`config.mk`:
```
export PLATFORM = ihp-sg13g2
export DESIGN_NAME = tone_transmitter
export DESIGN_NICKNAME = d
export VERILOG_FILES = /design/src/rtl/tone_transmitter.sv
export SDC_FILE = /design/constraint.sdc
export NUM_CORES = 1
export LEC_CHECK = 0
export ABC_AREA = 0
export BUFFER_PORTS_ARGS = -buffer_cell sg13g2_buf_2
export CORE_UTILIZATION = 56
export CTS_CLUSTER_DIAMETER = 80
export CTS_CLUSTER_SIZE = 6
export DETAILED_ROUTE_END_ITERATION = 10
export PLACE_DENSITY = 0.78
export SKIP_LAST_GASP = 1
export SYNTH_ARGS = -nofsm -noshare
export SYNTH_HDL_FRONTEND = slang
export SYNTH_SLANG_ARGS = --single-unit
```
`constraint.sdc`:
```
create_clock -name clk -period 1.7 [get_ports clk]
set_clock_uncertainty 0.15 [all_clocks]
set_input_delay 0.085 -clock clk [delete_from_list [all_inputs] [get_ports clk]]
set_output_delay 0.085 -clock clk [all_outputs]
set_load 0.01 [all_outputs]
```
`src/rtl/tone_transmitter.sv`:
```
// tone_transmitter: emits a fixed-length square-wave burst whose frequency
// encodes a 3-bit direction command, then holds the line silent for a guard gap.
// Ports:
//   clk        - system clock, rising edge
//   rst        - asynchronous active-high reset
//   cmd[2:0]   - command code (STOP=100, STRAIGHT=000, LEFT=001, RIGHT=010, BACK=011)
//   send       - one-cycle request strobe, honoured only in IDLE
//   abort      - cancels a burst or gap in progress
//   tone       - square-wave output
//   busy       - high while a burst or its guard gap is in progress
//   done       - one-cycle pulse on normal completion
//   err        - one-cycle pulse when send carries an invalid code
//   active_cmd - code of the current or last accepted burst
module tone_transmitter #(
    parameter int unsigned HALF_STOP     = 12_500,
    parameter int unsigned HALF_STRAIGHT = 10_000,
    parameter int unsigned HALF_LEFT     = 8_333,
    parameter int unsigned HALF_RIGHT    = 7_143,
    parameter int unsigned HALF_BACK     = 6_250,
    parameter int unsigned BURST_CYCLES  = 25_000_000,
    parameter int unsigned GAP_CYCLES    = 5_000_000
) (
    input  logic       clk,
    input  logic       rst,
    input  logic [2:0] cmd,
    input  logic       send,
    input  logic       abort,
    output logic       tone,
    output logic       busy,
    output logic       done,
    output logic       err,
    output logic [2:0] active_cmd
);

    typedef enum logic [1:0] {IDLE, TONE, GAP} state_t;

    localparam logic [31:0] BURST_LAST = 32'(BURST_CYCLES - 1);
    localparam logic [31:0] GAP_LAST   = 32'(GAP_CYCLES - 1);

    state_t      state_q, state_d;
    logic [31:0] half_cnt_q, half_cnt_d;
    logic [31:0] burst_cnt_q, burst_cnt_d;
    logic [31:0] half_q, half_d;
    logic        tone_q, tone_d;
    logic        done_q, done_d;
    logic        err_q, err_d;
    logic [2:0]  cmd_q, cmd_d;

    logic        cmd_ok;
    logic [31:0] half_sel;

    always_comb begin
        cmd_ok   = 1'b1;
        half_sel = 32'(HALF_STOP);
        case (cmd)
            3'b100:  half_sel = 32'(HALF_STOP);
            3'b000:  half_sel = 32'(HALF_STRAIGHT);
            3'b001:  half_sel = 32'(HALF_LEFT);
            3'b010:  half_sel = 32'(HALF_RIGHT);
            3'b011:  half_sel = 32'(HALF_BACK);
            default: cmd_ok   = 1'b0;
        endcase
    end

    always_comb begin
        state_d     = state_q;
        half_cnt_d  = half_cnt_q;
        burst_cnt_d = burst_cnt_q;
        half_d      = half_q;
        tone_d      = tone_q;
        cmd_d       = cmd_q;
        done_d      = 1'b0;
        err_d       = 1'b0;
        case (state_q)
            IDLE: begin
                tone_d      = 1'b0;
                half_cnt_d  = '0;
                burst_cnt_d = '0;
                if (send) begin
                    if (cmd_ok) begin
                        cmd_d   = cmd;
                        half_d  = half_sel;
                        state_d = TONE;
                    end else begin
                        err_d = 1'b1;
                    end
                end
            end
            TONE: begin
                if (abort) begin
                    state_d     = IDLE;
                    tone_d      = 1'b0;
                    half_cnt_d  = '0;
                    burst_cnt_d = '0;
                end else begin
                    if (half_cnt_q == half_q - 32'd1) begin
                        tone_d     = ~tone_q;
                        half_cnt_d = '0;
                    end else begin
                        half_cnt_d = half_cnt_q + 32'd1;
                    end
                    // Burst end wins over a coincident toggle: the gap starts low.
                    if (burst_cnt_q == BURST_LAST) begin
                        state_d     = GAP;
                        tone_d      = 1'b0;
                        half_cnt_d  = '0;
                        burst_cnt_d = '0;
                    end else begin
                        burst_cnt_d = burst_cnt_q + 32'd1;
                    end
                end
            end
            GAP: begin
                tone_d = 1'b0;
                if (abort) begin
                    state_d     = IDLE;
                    half_cnt_d  = '0;
                    burst_cnt_d = '0;
                end else if (burst_cnt_q == GAP_LAST) begin
                    state_d     = IDLE;
                    done_d      = 1'b1;
                    burst_cnt_d = '0;
                end else begin
                    burst_cnt_d = burst_cnt_q + 32'd1;
                end
            end
            default: begin
                state_d     = IDLE;
                tone_d      = 1'b0;
                half_cnt_d  = '0;
                burst_cnt_d = '0;
            end
        endcase
    end

    always_ff @(posedge clk or posedge rst) begin
        if (rst) begin
            state_q     <= IDLE;
            half_cnt_q  <= '0;
            burst_cnt_q <= '0;
            half_q      <= 32'(HALF_STOP);
            tone_q      <= 1'b0;
            done_q      <= 1'b0;
            err_q       <= 1'b0;
            cmd_q       <= 3'b100;
        end else begin
            state_q     <= state_d;
            half_cnt_q  <= half_cnt_d;
            burst_cnt_q <= burst_cnt_d;
            half_q      <= half_d;
            tone_q      <= tone_d;
            done_q      <= done_d;
            err_q       <= err_d;
            cmd_q       <= cmd_d;
        end
    end

    assign tone       = tone_q;
    assign busy       = (state_q != IDLE);
    assign done       = done_q;
    assign err        = err_q;
    assign active_cmd = cmd_q;

endmodule

```
==> results of run 1 <==
[cells by family after synthesis]
family / count (synthesis)
simple gates: 258
flops: 81
xor+xnor: 67
buf+inv: 65
compound gates: 48
mux: 4
[through the flow]
stage / cells / utilization (%) / cell area, um^2 / hold slack, ps
after floorplan: 523 / - / 8370 / 29.4
after global placement: 556 / 59.7 / 8530 / 113
after detailed placement: 556 / 59.7 / 8530 / 112
after CTS: 597 / 64.0 / 9150 / 165
after global routing: 609 / 65.3 / 9330 / 186
final: 609 / 65.3 / 9330 / 166
[per-layer routing]
metal / up-vias / track usage [%] / routed length (um)
Metal1: 1978 / - / -
Metal2: 1789 / 23.7 / 8500
Metal3: 126 / 10.9 / 5280
Metal4: 0 / 0.0918 / 748
Metal5: - / 0 / 0
[what timing repair did]
| item | CTS | global route |
|---|---|---|
| setup endpoints to repair | 0 | 50 |
| hold buffers | 9 | 0 |
| setup buffers | 0 | 12 |
| resized for setup | 0 | 25 |
| hold endpoints to repair | 31 | 0 |
[sequential cells by signal, summed over array words and instances, names as in the netlist]
signal	cells
done	1
half_cnt_q	32
tone	1
half_q	9
burst_cnt_q	32
active_cmd	3
state_q	2
err	1
[worst min-delay path by stage]
stage                        startpoint             to  slack (ps)  cells past startpoint
after detailed placement           send            err         110                      3
after global placement             send            err         110                      3
after floorplan                  cmd[2]            err          30                      2
after CTS                 active_cmd[0]  active_cmd[0]         160                      2
final                     active_cmd[0]  active_cmd[0]         170                      2
after global routing      active_cmd[0]  active_cmd[0]         190                      2
[area by class of cell]
cell class	count	area share, %
Clock buffer	17	4.20
Clock inverter	15	0.875
Timing Repair Buffer	91	8.40
Inverter	28	1.65
Multi-Input combinational cell	377	42.2
Sequential cell	81	42.7
[worst max-delay path: cells and delay by family (launching register included)]
kind | cells | cell delay [ps]
flops | 1 | 230
buf+inv | 2 | 240
simple gates | 5 | 690
compound gates | 2 | 190
[power by group through the flow]
stage	Combinational, mW	Clock [mW]	Sequential (mW)
2_1_floorplan	0.511	0	2.82
3_3_place_gp	0.576	0	2.86
3_5_place_dp	0.600	0	2.86
4_1_cts	0.634	1.27	2.84
5_1_grt	0.751	1.36	2.86
6_report	0.683	1.25	2.84
[cells in the mapped netlist (all sizes together), types with 9 or more instances]
cell type / instances
nor4: 17
nand2: 44
a22oi: 9
xnor2: 39
and4: 10
xor2: 28
nand3: 22
dfrbpq: 81
and2: 15
nor2: 76
nand4: 21
o21ai: 26
inv: 28
nor2b: 12
buf: 37
and3: 15
==> results.txt, run 1 <==
----------------------------------------------------
[Pwr]
  Comb power frac ... 14.3%
  Clock share of power ... 26.2%
  Power after layout ... 4.78 mW
  Cell area power density ... 513 nW/um^2
  Fraction of power spent switching nets ... 20.7%
  Relative contribution of sequential cells to total power ... 59.5%
  IR drop worst, VDD ... 11.9 mV
  LEAKAGE ... 355 nW
  Net switching power figure ... 0.991 mW
  Int Pwr ... 3.79 mW

[Logic synthesis]
  Syn Nets ... 530
  Area fraction in and, or, nand and nor cells after synthesis ... 28.1%
  Cell area after synthesis ... 8370 um^2
  Cell accounting for the most synthesized area ... dfrbpq_1
  Main combinational cell family by area after synthesis ... simple AND/OR/NAND/NOR gates
  Area contributors post-synth ... dfrbpq_1, xnor2_1, nor2_1, xor2_1, nand2_1
  Fraction of post-synthesis cell area in the top cell type by area ... 47.4%
  Synth Instances ... 523
  Average cell area after synthesis ... 16.0 um^2
  Dominant synthesized flop cell ... dfrbpq_1
  Share of synthesized area spent on multiplexers ... 0.868%
  Compound-gate portion of the synthesized area ... 5.66%
  Post-synthesis sequential element count ... 81
  Portion of the post-synthesis area used by sequential elements ... 47.4%
  Warning count from the yosys run ... 1
  Xor and xnor area share after synthesis ... 11.6%
  Count of different cell masters after synthesis ... 31

[Routing]
  Per-cell via count in the routed design ... 6.39
  Total number of vias ... 3893
  Residual antenna-violating net count after detailed routing ... 0
  Iter 0 DRT Violations ... 288
  DRC Markers ... 0
  Routed len/inst ... 23.9 um
  Number of iterations in the first detailed-routing pass ... 4
  Final Routed Wirelength ... 14500 um

[CTS]
  CTS tree ... built
  # H-tree levels ... 4
  Max Buffers Root-to-Sink ... 2
  Clock Tree Root ... buf_4
  TritonCTS buffer count ... 17
  CTS sink cnt ... 81
  Clk Latency, worst-skew pair ... 330 ps
  Clock-pin slew reported for the worst setup and hold paths after clock tree synthesis ... 40 ps

[Min path]
  Worst hold path type ... reg -> reg

[Finish]
  Number of fillers in the final layout ... 712
  Area used by multi-input combinational logic ... 3930 um^2
  ANT cells ... 0
  Syn-to-layout area delta ... 11.5%
  Share of post-route cells with drive strength above 1 ... 10.3%
  Final net count ... 603
  Most common cell after layout, fill and taps aside ... nor2_1
  Register area ... 3980 um^2
  Leading cell types in the layout, fill and taps excluded ... nor2_1, dfrbpq_1, buf_1

[Timing]
  Slew Viols, Final ... 0
  Setup total negative slack ... 0 ps
  Highest clock rate ... 0.620 GHz
  Total setup violations reported at the end of the flow ... 0
  Worst relative slew slack ... 83.8%
  Fin. Hold Viols ... 0
  Crit share post-route ... 94.8%
  Max-fanout violation count ... 1
  Clock period minus final worst setup slack ... 1610 ps
  Final worst-path setup slack ... 87.8 ps
  Transition time of the tightest slew-check pin ... 405 ps

[Placement]
  Global placer's final weighted congestion ... 0.448
  Setup Slack @ Placement ... 21.8 ps
  Final HPWL DP ... 10800 um
  Port buffer count ... 13

[Global route]
  Total gr overflow ... 0
  Overall Global Routing Usage ... 8.30%
  Antenna violations before repair ... 0
  First-pass GRT wire length ... 23400 um
  Number of global-route vias before repair ... 3722
  Pin count of the biggest net entering global routing ... 17

[Critical path]
  Cell with the largest stage delay on the worst path ... dfrbpq_2
  Signal arrival time at the worst endpoint ... 1680 ps
  Required @ worst endpoint ... 1770 ps
  R2R Setup Slk ... 90 ps
  Endpoint of the most critical setup path ... half_cnt_q[3]
  Critical-path maximum fanout ... 7
  CP cell instances ... buf_1 -> or2_1 -> nor4_1 -> a21o_1 -> o21ai_1 -> nor4_2 -> nand3_1 -> buf_2 -> and3_1
  CP max stage delay ... 230 ps
  RR Endpoint ... half_cnt_q[3]
  Startpoint of the worst setup timing path ... half_q[11]
  FF-to-FF path depth ... 9
  Crit path launch type ... register
  Worst Setup End Kind ... register
  Worst reg2reg path startpoint ... half_q[11]
  Critical path class ... reg -> reg

[Outcome]
  Result of the run ... complete, but fails checks
  Failing checks ... fanout limit

[Job]
  # Max-Cap Violations ... 0

[Floorplan]
  Die Width ... 157 um
  Tap cell count ... 0
  Initial core utilization ... 58.6%
  Height of the die ... 157 um
  Area inside the core boundary ... 14300 um^2
  Die Footprint ... 24700 um^2
  I/O pin cnt ... 14
  Number of placement rows ... 31

----------------------------------------------------
Note: power is estimated with default switching activity, not from simulation.
==> inputs of run 2 (changes only) <==
--- a/config.mk
+++ b/config.mk
@@ -7,11 +7,12 @@
 export LEC_CHECK = 0
 export ABC_AREA = 0
 export BUFFER_PORTS_ARGS = -buffer_cell sg13g2_buf_2
-export CORE_UTILIZATION = 56
+export CORE_UTILIZATION = 57
+export CTS_BUF_LIST = sg13g2_buf_2
 export CTS_CLUSTER_DIAMETER = 80
 export CTS_CLUSTER_SIZE = 6
 export DETAILED_ROUTE_END_ITERATION = 10
-export PLACE_DENSITY = 0.78
+export PLACE_DENSITY = 0.8
 export SKIP_LAST_GASP = 1
 export SYNTH_ARGS = -nofsm -noshare
 export SYNTH_HDL_FRONTEND = slang
==> run 2 against run 1 <==
  * The run still ends with fanout limit unresolved
  * Setup slack got worse by 37 ps
  * Count of clock-buffer cells in the layout did not move
  * Clock power fell by 47%
  * Core utilization fell by 0.38 points
  * Critical path type unchanged
  * Critical endpoint is now half_cnt_q[1]
==> results.txt, run 2 (synthesized netlist as in run 1, its figures left out) <==
----------------------------------------------------
[Floorplan]
  Initial core utilization ... 59.3% (was 58.6%)
  Area inside the core boundary ... 14100 um^2 (was 14300 um^2)
  Tap cell count ... 0 (unchanged)
  Die Footprint ... 24400 um^2 (was 24700 um^2)
  Die Width ... 156 um (was 157 um)
  Height of the die ... 156 um (was 157 um)
  Number of placement rows ... 31 (unchanged)
  I/O pin cnt ... 14 (unchanged)

[Critical path]
  Critical-path maximum fanout ... 7 (unchanged)
  Startpoint of the worst setup timing path ... half_q[0] (was half_q[11])
  Signal arrival time at the worst endpoint ... 1720 ps (was 1680 ps)
  Crit path launch type ... register (unchanged)
  R2R Setup Slk ... 50 ps (was 90 ps)
  Worst reg2reg path startpoint ... half_q[0] (was half_q[11])
  RR Endpoint ... half_cnt_q[1] (was half_cnt_q[3])
  Required @ worst endpoint ... 1770 ps (about the same)
  Worst Setup End Kind ... register (unchanged)
  FF-to-FF path depth ... 8 (was 9)
  Critical path class ... reg -> reg (unchanged)
  Endpoint of the most critical setup path ... half_cnt_q[1] (was half_cnt_q[3])

[Timing]
  Setup total negative slack ... 0 ps (unchanged)
  Final worst-path setup slack ... 51.2 ps (was 87.8 ps)
  Transition time of the tightest slew-check pin ... 316 ps (was 405 ps)
  Worst relative slew slack ... 87.4% (was 83.8%)
  Max-fanout violation count ... 1 (unchanged)
  Total setup violations reported at the end of the flow ... 0 (unchanged)
  Clock period minus final worst setup slack ... 1650 ps (was 1610 ps)
  Worst Hold Slack ... 167 ps (was 166 ps)
  Fin. Hold Viols ... 0 (unchanged)
  Crit share post-route ... 97.0% (was 94.8%)
  RSZ-0062 raised after global routing ... yes
  Slew Viols, Final ... 0 (unchanged)
  Highest clock rate ... 0.607 GHz (was 0.620 GHz)

[Pwr]
  LEAKAGE ... 353 nW (was 355 nW)
  Cell area power density ... 453 nW/um^2 (was 513 nW/um^2)
  IR drop worst, VDD ... 4.80 mV (was 11.9 mV)

[Finish]
  Count of non-filler cells in the finished layout ... 618 (was 609)
  ANT cells ... 0 (unchanged)
  Registers with the most flip-flops ... burst_cnt_q (32), half_cnt_q (32), half_q (9) (unchanged)
  Syn-to-layout area delta ... 9.52% (was 11.5%)
  Leading cell types in the layout, fill and taps excluded ... nor2_1, dfrbpq_1, buf_1 (unchanged)
  Share of post-route cells with drive strength above 1 ... 11.7% (was 10.3%)
  Util after Layout ... 64.9% (was 65.3%)
  Final net count ... 612 (was 603)
  Number of fillers in the final layout ... 685 (was 712)
  Most common cell after layout, fill and taps aside ... nor2_1 (unchanged)

[CTS]
  # H-tree levels ... 4 (unchanged)
  CTS tree ... built (unchanged)
  Clock-pin slew reported for the worst setup and hold paths after clock tree synthesis ... 70 ps (was 40 ps)
  Max Buffers Root-to-Sink ... 2 (unchanged)
  Clk Latency, worst-skew pair ... 340 ps (was 330 ps)
  CTS sink cnt ... 81 (unchanged)
  TritonCTS buffer count ... 17 (unchanged)
  Clock Tree Root ... buf_2 (was buf_4)

[Routing]
  Total number of vias ... 3816 (was 3893)
  Final Routed Wirelength ... 13900 um (was 14500 um)
  Per-cell via count in the routed design ... 6.17 (was 6.39)
  Routed len/inst ... 22.4 um (was 23.9 um)
  Number of iterations in the first detailed-routing pass ... 4 (unchanged)
  DRC Markers ... 0 (unchanged)
  Iter 0 DRT Violations ... 267 (was 288)
  Residual antenna-violating net count after detailed routing ... 0 (unchanged)

[Global route]
  Number of global-route vias before repair ... 3877 (was 3722)
  Total gr overflow ... 0 (unchanged)
  Antenna violations before repair ... 0 (unchanged)
  Pin count of the biggest net entering global routing ... 17 (unchanged)
  First-pass GRT wire length ... 22600 um (was 23400 um)
  Overall Global Routing Usage ... 7.93% (was 8.30%)

[Placement]
  Placed Instances ... 551 (was 556)
  Setup Slack @ Placement ... -8.15 ps (was 21.8 ps)
  Port buffer count ... 13 (unchanged)
  Final HPWL DP ... 10100 um (was 10800 um)
  Global placer's final weighted congestion ... 0.454 (was 0.448)

[Min path]
  Worst hold path type ... reg -> reg (unchanged)

[Outcome]
  Result of the run ... complete, but fails checks (unchanged)
  Failing checks ... fanout limit (unchanged)

[Job]
  # Max-Cap Violations ... 0 (unchanged)

----------------------------------------------------
## run 2: cell types whose count changed in the layout (fill, tap and decap cells not counted), sizes merged
cell	change
buf	+9
## run 2: timing repair
action,4_1_cts,5_1_grt
setup buffers,0,27
hold buffers,9,0
resized for setup,5,28
pin swaps,0,11
setup endpoints to repair,22,50
endpoints found under the hold margin,45,0
## run 2: worst max-delay path: stages, from the launching register on
cell      delay (ps)
dfrbpq_2         220
or2_1            160
or4_1            210
a22oi_1          110
a22oi_1          110
nor4_2           160
nand3_1          160
buf_2            150
and3_1            90
## run 2: worst min-delay path by stage
stage	startpoint	end	slack (ps)	cells after the start
2_1_floorplan	cmd[2]	err	30	2
3_3_place_gp	send	err	110	3
3_5_place_dp	send	err	110	3
4_1_cts	active_cmd[0]	active_cmd[0]	170	2
5_1_grt	cmd[1]	half_q[4]	160	4
6_report	active_cmd[2]	active_cmd[2]	170	2
## run 2: power by group
part	switching, mW	internal (mW)
Sequential	0.0924	2.73
Clock	0.441	0.222
Combinational	0.377	0.293
## run 2: routing by layer
metal | share of wire, % | vias up | track usage, % | wire length (um)
Metal1 | - | 1987 | - | -
Metal2 | 53 | 1733 | 19.6 | 7280
Metal5 | 0 | - | 0 | 0
Metal4 | 4.4 | 0 | 0.225 | 615
Metal3 | 43 | 96 | 12.7 | 5970
## run 2: layout make-up
| class | instances | area (um^2) | share of cell area (%) |
|---|---|---|---|
| Inverter | 28 | 154 | 1.68 |
| Timing Repair Buffer | 100 | 858 | 9.37 |
| Sequential cell | 81 | 3990 | 43.6 |
| Multi-Input combinational cell | 377 | 3920 | 42.8 |
| Clock inverter | 15 | 81.6 | 0.891 |
| Clock buffer | 17 | 154 | 1.68 |
## run 2: per-stage QoR
step | cell area, um^2 | total power, mW
2_1_floorplan | 8370 | 3.33
3_3_place_gp | 8490 | 3.43
3_5_place_dp | 8490 | 3.45
4_1_cts | 8890 | 4.12
5_1_grt | 9160 | 4.33
6_report | 9160 | 4.15
==> inputs of run 3 (changes only) <==
--- a/config.mk
+++ b/config.mk
@@ -7,11 +7,13 @@
 export LEC_CHECK = 0
 export ABC_AREA = 0
 export BUFFER_PORTS_ARGS = -buffer_cell sg13g2_buf_2
+export CORE_ASPECT_RATIO = 2
 export CORE_UTILIZATION = 57
 export CTS_BUF_LIST = sg13g2_buf_2
 export CTS_CLUSTER_DIAMETER = 80
 export CTS_CLUSTER_SIZE = 6
 export DETAILED_ROUTE_END_ITERATION = 10
+export MAX_ROUTING_LAYER = Metal4
 export PLACE_DENSITY = 0.8
 export SKIP_LAST_GASP = 1
 export SYNTH_ARGS = -nofsm -noshare
==> run 3 against run 2 <==
  * The run still ends with fanout limit unresolved
  * Wire length rose by 6.5%
  * Core utilization about the same
  * Critical path depth up 1
  * Via count up 4.0%
==> results.txt, run 3 (synthesized netlist as in run 1, its figures left out) <==
----------------------------------------------------
[CTS]
  CTS sink cnt ... 81 (unchanged)
  Clock-pin slew reported for the worst setup and hold paths after clock tree synthesis ... 70 ps (about the same)
  Clk Latency, worst-skew pair ... 340 ps (about the same)
  TritonCTS buffer count ... 17 (unchanged)
  Clock Tree Root ... buf_2 (unchanged)
  # H-tree levels ... 4 (unchanged)
  CTS tree ... built (unchanged)
  Max Buffers Root-to-Sink ... 2 (unchanged)

[Critical path]
  CP cell instances ... buf_1 -> xor2_1 -> nor4_1 -> a21o_1 -> o21ai_1 -> nor4_2 -> nand3_1 -> buf_2 -> and3_1 (was or2_1 -> or4_1 -> a22oi_1 -> a22oi_1 -> nor4_2 -> nand3_1 -> buf_2 -> and3_1)
  Critical-path maximum fanout ... 7 (unchanged)
  CP max stage delay ... 220 ps (about the same)
  Cell with the largest stage delay on the worst path ... dfrbpq_2 (unchanged)
  Signal arrival time at the worst endpoint ... 1710 ps (was 1720 ps)
  Worst Setup End Kind ... register (unchanged)
  Crit path launch type ... register (unchanged)
  Dominant delay contributor by cell family on the critical path ... simple AND/OR/NAND/NOR gates (unchanged)
  Critical path class ... reg -> reg (unchanged)
  Required @ worst endpoint ... 1780 ps (was 1770 ps)
  Worst path buffer plus inverter count ... 2 (was 1)

[Finish]
  Final instance area ... 9160 um^2 (about the same)
  Area used by multi-input combinational logic ... 3920 um^2 (unchanged)
  Leading cell types in the layout, fill and taps excluded ... nor2_1, dfrbpq_1, buf_1 (unchanged)
  Register area ... 3990 um^2 (about the same)
  Syn-to-layout area delta ... 9.54% (was 9.52%)
  Registers with the most flip-flops ... burst_cnt_q (32), half_cnt_q (32), half_q (9) (unchanged)
  Number of fillers in the final layout ... 718 (was 685)
  Most common cell after layout, fill and taps aside ... nor2_1 (unchanged)
  Final net count ... 605 (was 612)
  Share of post-route cells with drive strength above 1 ... 11.8% (was 11.7%)
  ANT cells ... 0 (unchanged)

[Timing]
  RSZ-0062 raised after global routing ... yes (unchanged)
  Slew Viols, Final ... 0 (unchanged)
  Clock period minus final worst setup slack ... 1630 ps (was 1650 ps)
  Fin. Hold Viols ... 0 (unchanged)
  Transition time of the tightest slew-check pin ... 316 ps (about the same)
  Crit share post-route ... 96.0% (was 97.0%)
  Highest clock rate ... 0.613 GHz (was 0.607 GHz)
  Worst relative slew slack ... 87.4% (about the same)
  Total setup violations reported at the end of the flow ... 0 (unchanged)
  Max-fanout violation count ... 1 (unchanged)
  Final worst-path setup slack ... 67.5 ps (was 51.2 ps)

[Pwr]
  IR drop worst, VDD ... 3.74 mV (was 4.80 mV)
  Net switching power figure ... 0.922 mW (was 0.910 mW)
  Clock share of power ... 15.5% (was 15.9%)
  Int Pwr ... 3.27 mW (was 3.24 mW)
  Cell area power density ... 458 nW/um^2 (was 453 nW/um^2)
  Fraction of power spent switching nets ... 22.0% (was 21.9%)
  Relative contribution of sequential cells to total power ... 67.4% (was 67.9%)
  LEAKAGE ... 349 nW (was 353 nW)
  Comb power frac ... 17.1% (was 16.1%)

[Routing]
  DRC Markers ... 0 (unchanged)
  Final Routed Wirelength ... 14800 um (was 13900 um)
  Iter 0 DRT Violations ... 355 (was 267)
  Routed len/inst ... 24.2 um (was 22.4 um)
  Residual antenna-violating net count after detailed routing ... 0 (unchanged)
  Number of iterations in the first detailed-routing pass ... 4 (unchanged)
  Per-cell via count in the routed design ... 6.49 (was 6.17)
  Total number of vias ... 3967 (was 3816)

[Placement]
  Final HPWL DP ... 11300 um (was 10100 um)
  Post-detailed-placement cell area ... 8540 um^2 (was 8490 um^2)
  Port buffer count ... 13 (unchanged)
  Setup Slack @ Placement ... -115 ps (was -8.15 ps)
  Global placer's final weighted congestion ... 0.536 (was 0.454)

[Global route]
  Busiest layer in global routing ... Metal2 (unchanged)
  Metal3 demand-to-capacity share in global routing ... 8.92% (was 12.7%)
  Pin count of the biggest net entering global routing ... 17 (unchanged)
  Overall Global Routing Usage ... 11.9% (was 7.93%)
  Metal4 Use GR ... 0.850% (was 0.225%)
  Number of global-route vias before repair ... 3622 (was 3877)
  Antenna violations before repair ... 0 (unchanged)
  Total gr overflow ... 0 (unchanged)
  Routing usage on Metal2 ... 26.6% (was 19.6%)
  First-pass GRT wire length ... 23800 um (was 22600 um)

[Floorplan]
  Height of the die ... 206 um (was 156 um)
  Die Width ... 121 um (was 156 um)
  I/O pin cnt ... 14 (unchanged)
  Initial core utilization ... 59.2% (was 59.3%)
  Tap cell count ... 0 (unchanged)
  Area inside the core boundary ... 14100 um^2 (about the same)
  Number of placement rows ... 44 (was 31)
  Die Footprint ... 24900 um^2 (was 24400 um^2)

[Job]
  # Max-Cap Violations ... 0 (unchanged)

[Min path]
  Worst hold path type ... reg -> reg (unchanged)

[Outcome]
  Result of the run ... complete, but fails checks (unchanged)
  Failing checks ... fanout limit (unchanged)

----------------------------------------------------
[run 3: cell count changes in the layout (fill, tap and decap cells not counted), sizes merged]
| cell | delta |
|---|---|
| buf | -7 |
[run 3: area by class of cell]
cell class / count / share of cell area, %
sequential: 81 / 43.5
multi-input combinational: 377 / 42.8
timing repair buffer: 93 / 9.42
clock buffer: 17 / 1.68
inverter: 28 / 1.68
clock inverter: 15 / 0.891
[run 3: path summary, 6_finish.rpt]
kind | start | end | slack (ps) | cells past startpoint
max reg2reg | half_q[4] | half_cnt_q[9] | 70 | 9
min | active_cmd[2] | active_cmd[2] | 170 | 2
min reg2reg | active_cmd[2] | active_cmd[2] | 170 | 2
min in group asynchronous | rst | state_q[1] | 210 | 3
max | half_q[4] | half_cnt_q[9] | 70 | 9
max in group asynchronous | rst | burst_cnt_q[11] | 650 | 5
[run 3: worst register-to-register path, delay by kind of cell (launching register included)]
kind,cells,stage delay [ps]
buffers and inverters,2,240
AND/OR/NAND/NOR,4,560
AO/OA/AOI/OAI,2,240
XOR/XNOR,1,130
flip-flops,1,220
[run 3: power groups by stage]
stage,sequential [mW],clock (mW),combinational (mW)
4_1_cts,2.81,0.668,0.684
3_3_place_gp,2.86,0,0.624
2_1_floorplan,2.82,0,0.511
3_5_place_dp,2.86,0,0.644
6_report,2.83,0.649,0.718
5_1_grt,2.83,0.751,0.791
[run 3: metrics by stage]
stage	utilization (%)	hold WS (ps)	cells	power (mW)	setup TNS, ps
CTS	63.6	172	600	4.17	0
floorplan	-	29.4	523	3.33	0
global placement	60.5	108	554	3.48	-909
finish	64.9	169	611	4.19	0
detailed placement	60.5	113	554	3.51	-1510
global route	64.9	173	611	4.38	-40.8
[run 3: what timing repair did]
action | CTS | global route
hold endpoints to repair | 39 | 0
setup buffers | 5 | 11
pin swaps | 4 | 8
endpoints found under the setup margin | 29 | 44
hold buffers | 9 | 0
resized for setup | 2 | 27
[run 3: routing by layer]
metal / wire (um) / up-vias
Metal5: 0 / -
Metal1: - / 1975
Metal4: 1370 / 0
Metal3: 4360 / 215
Metal2: 9030 / 1777
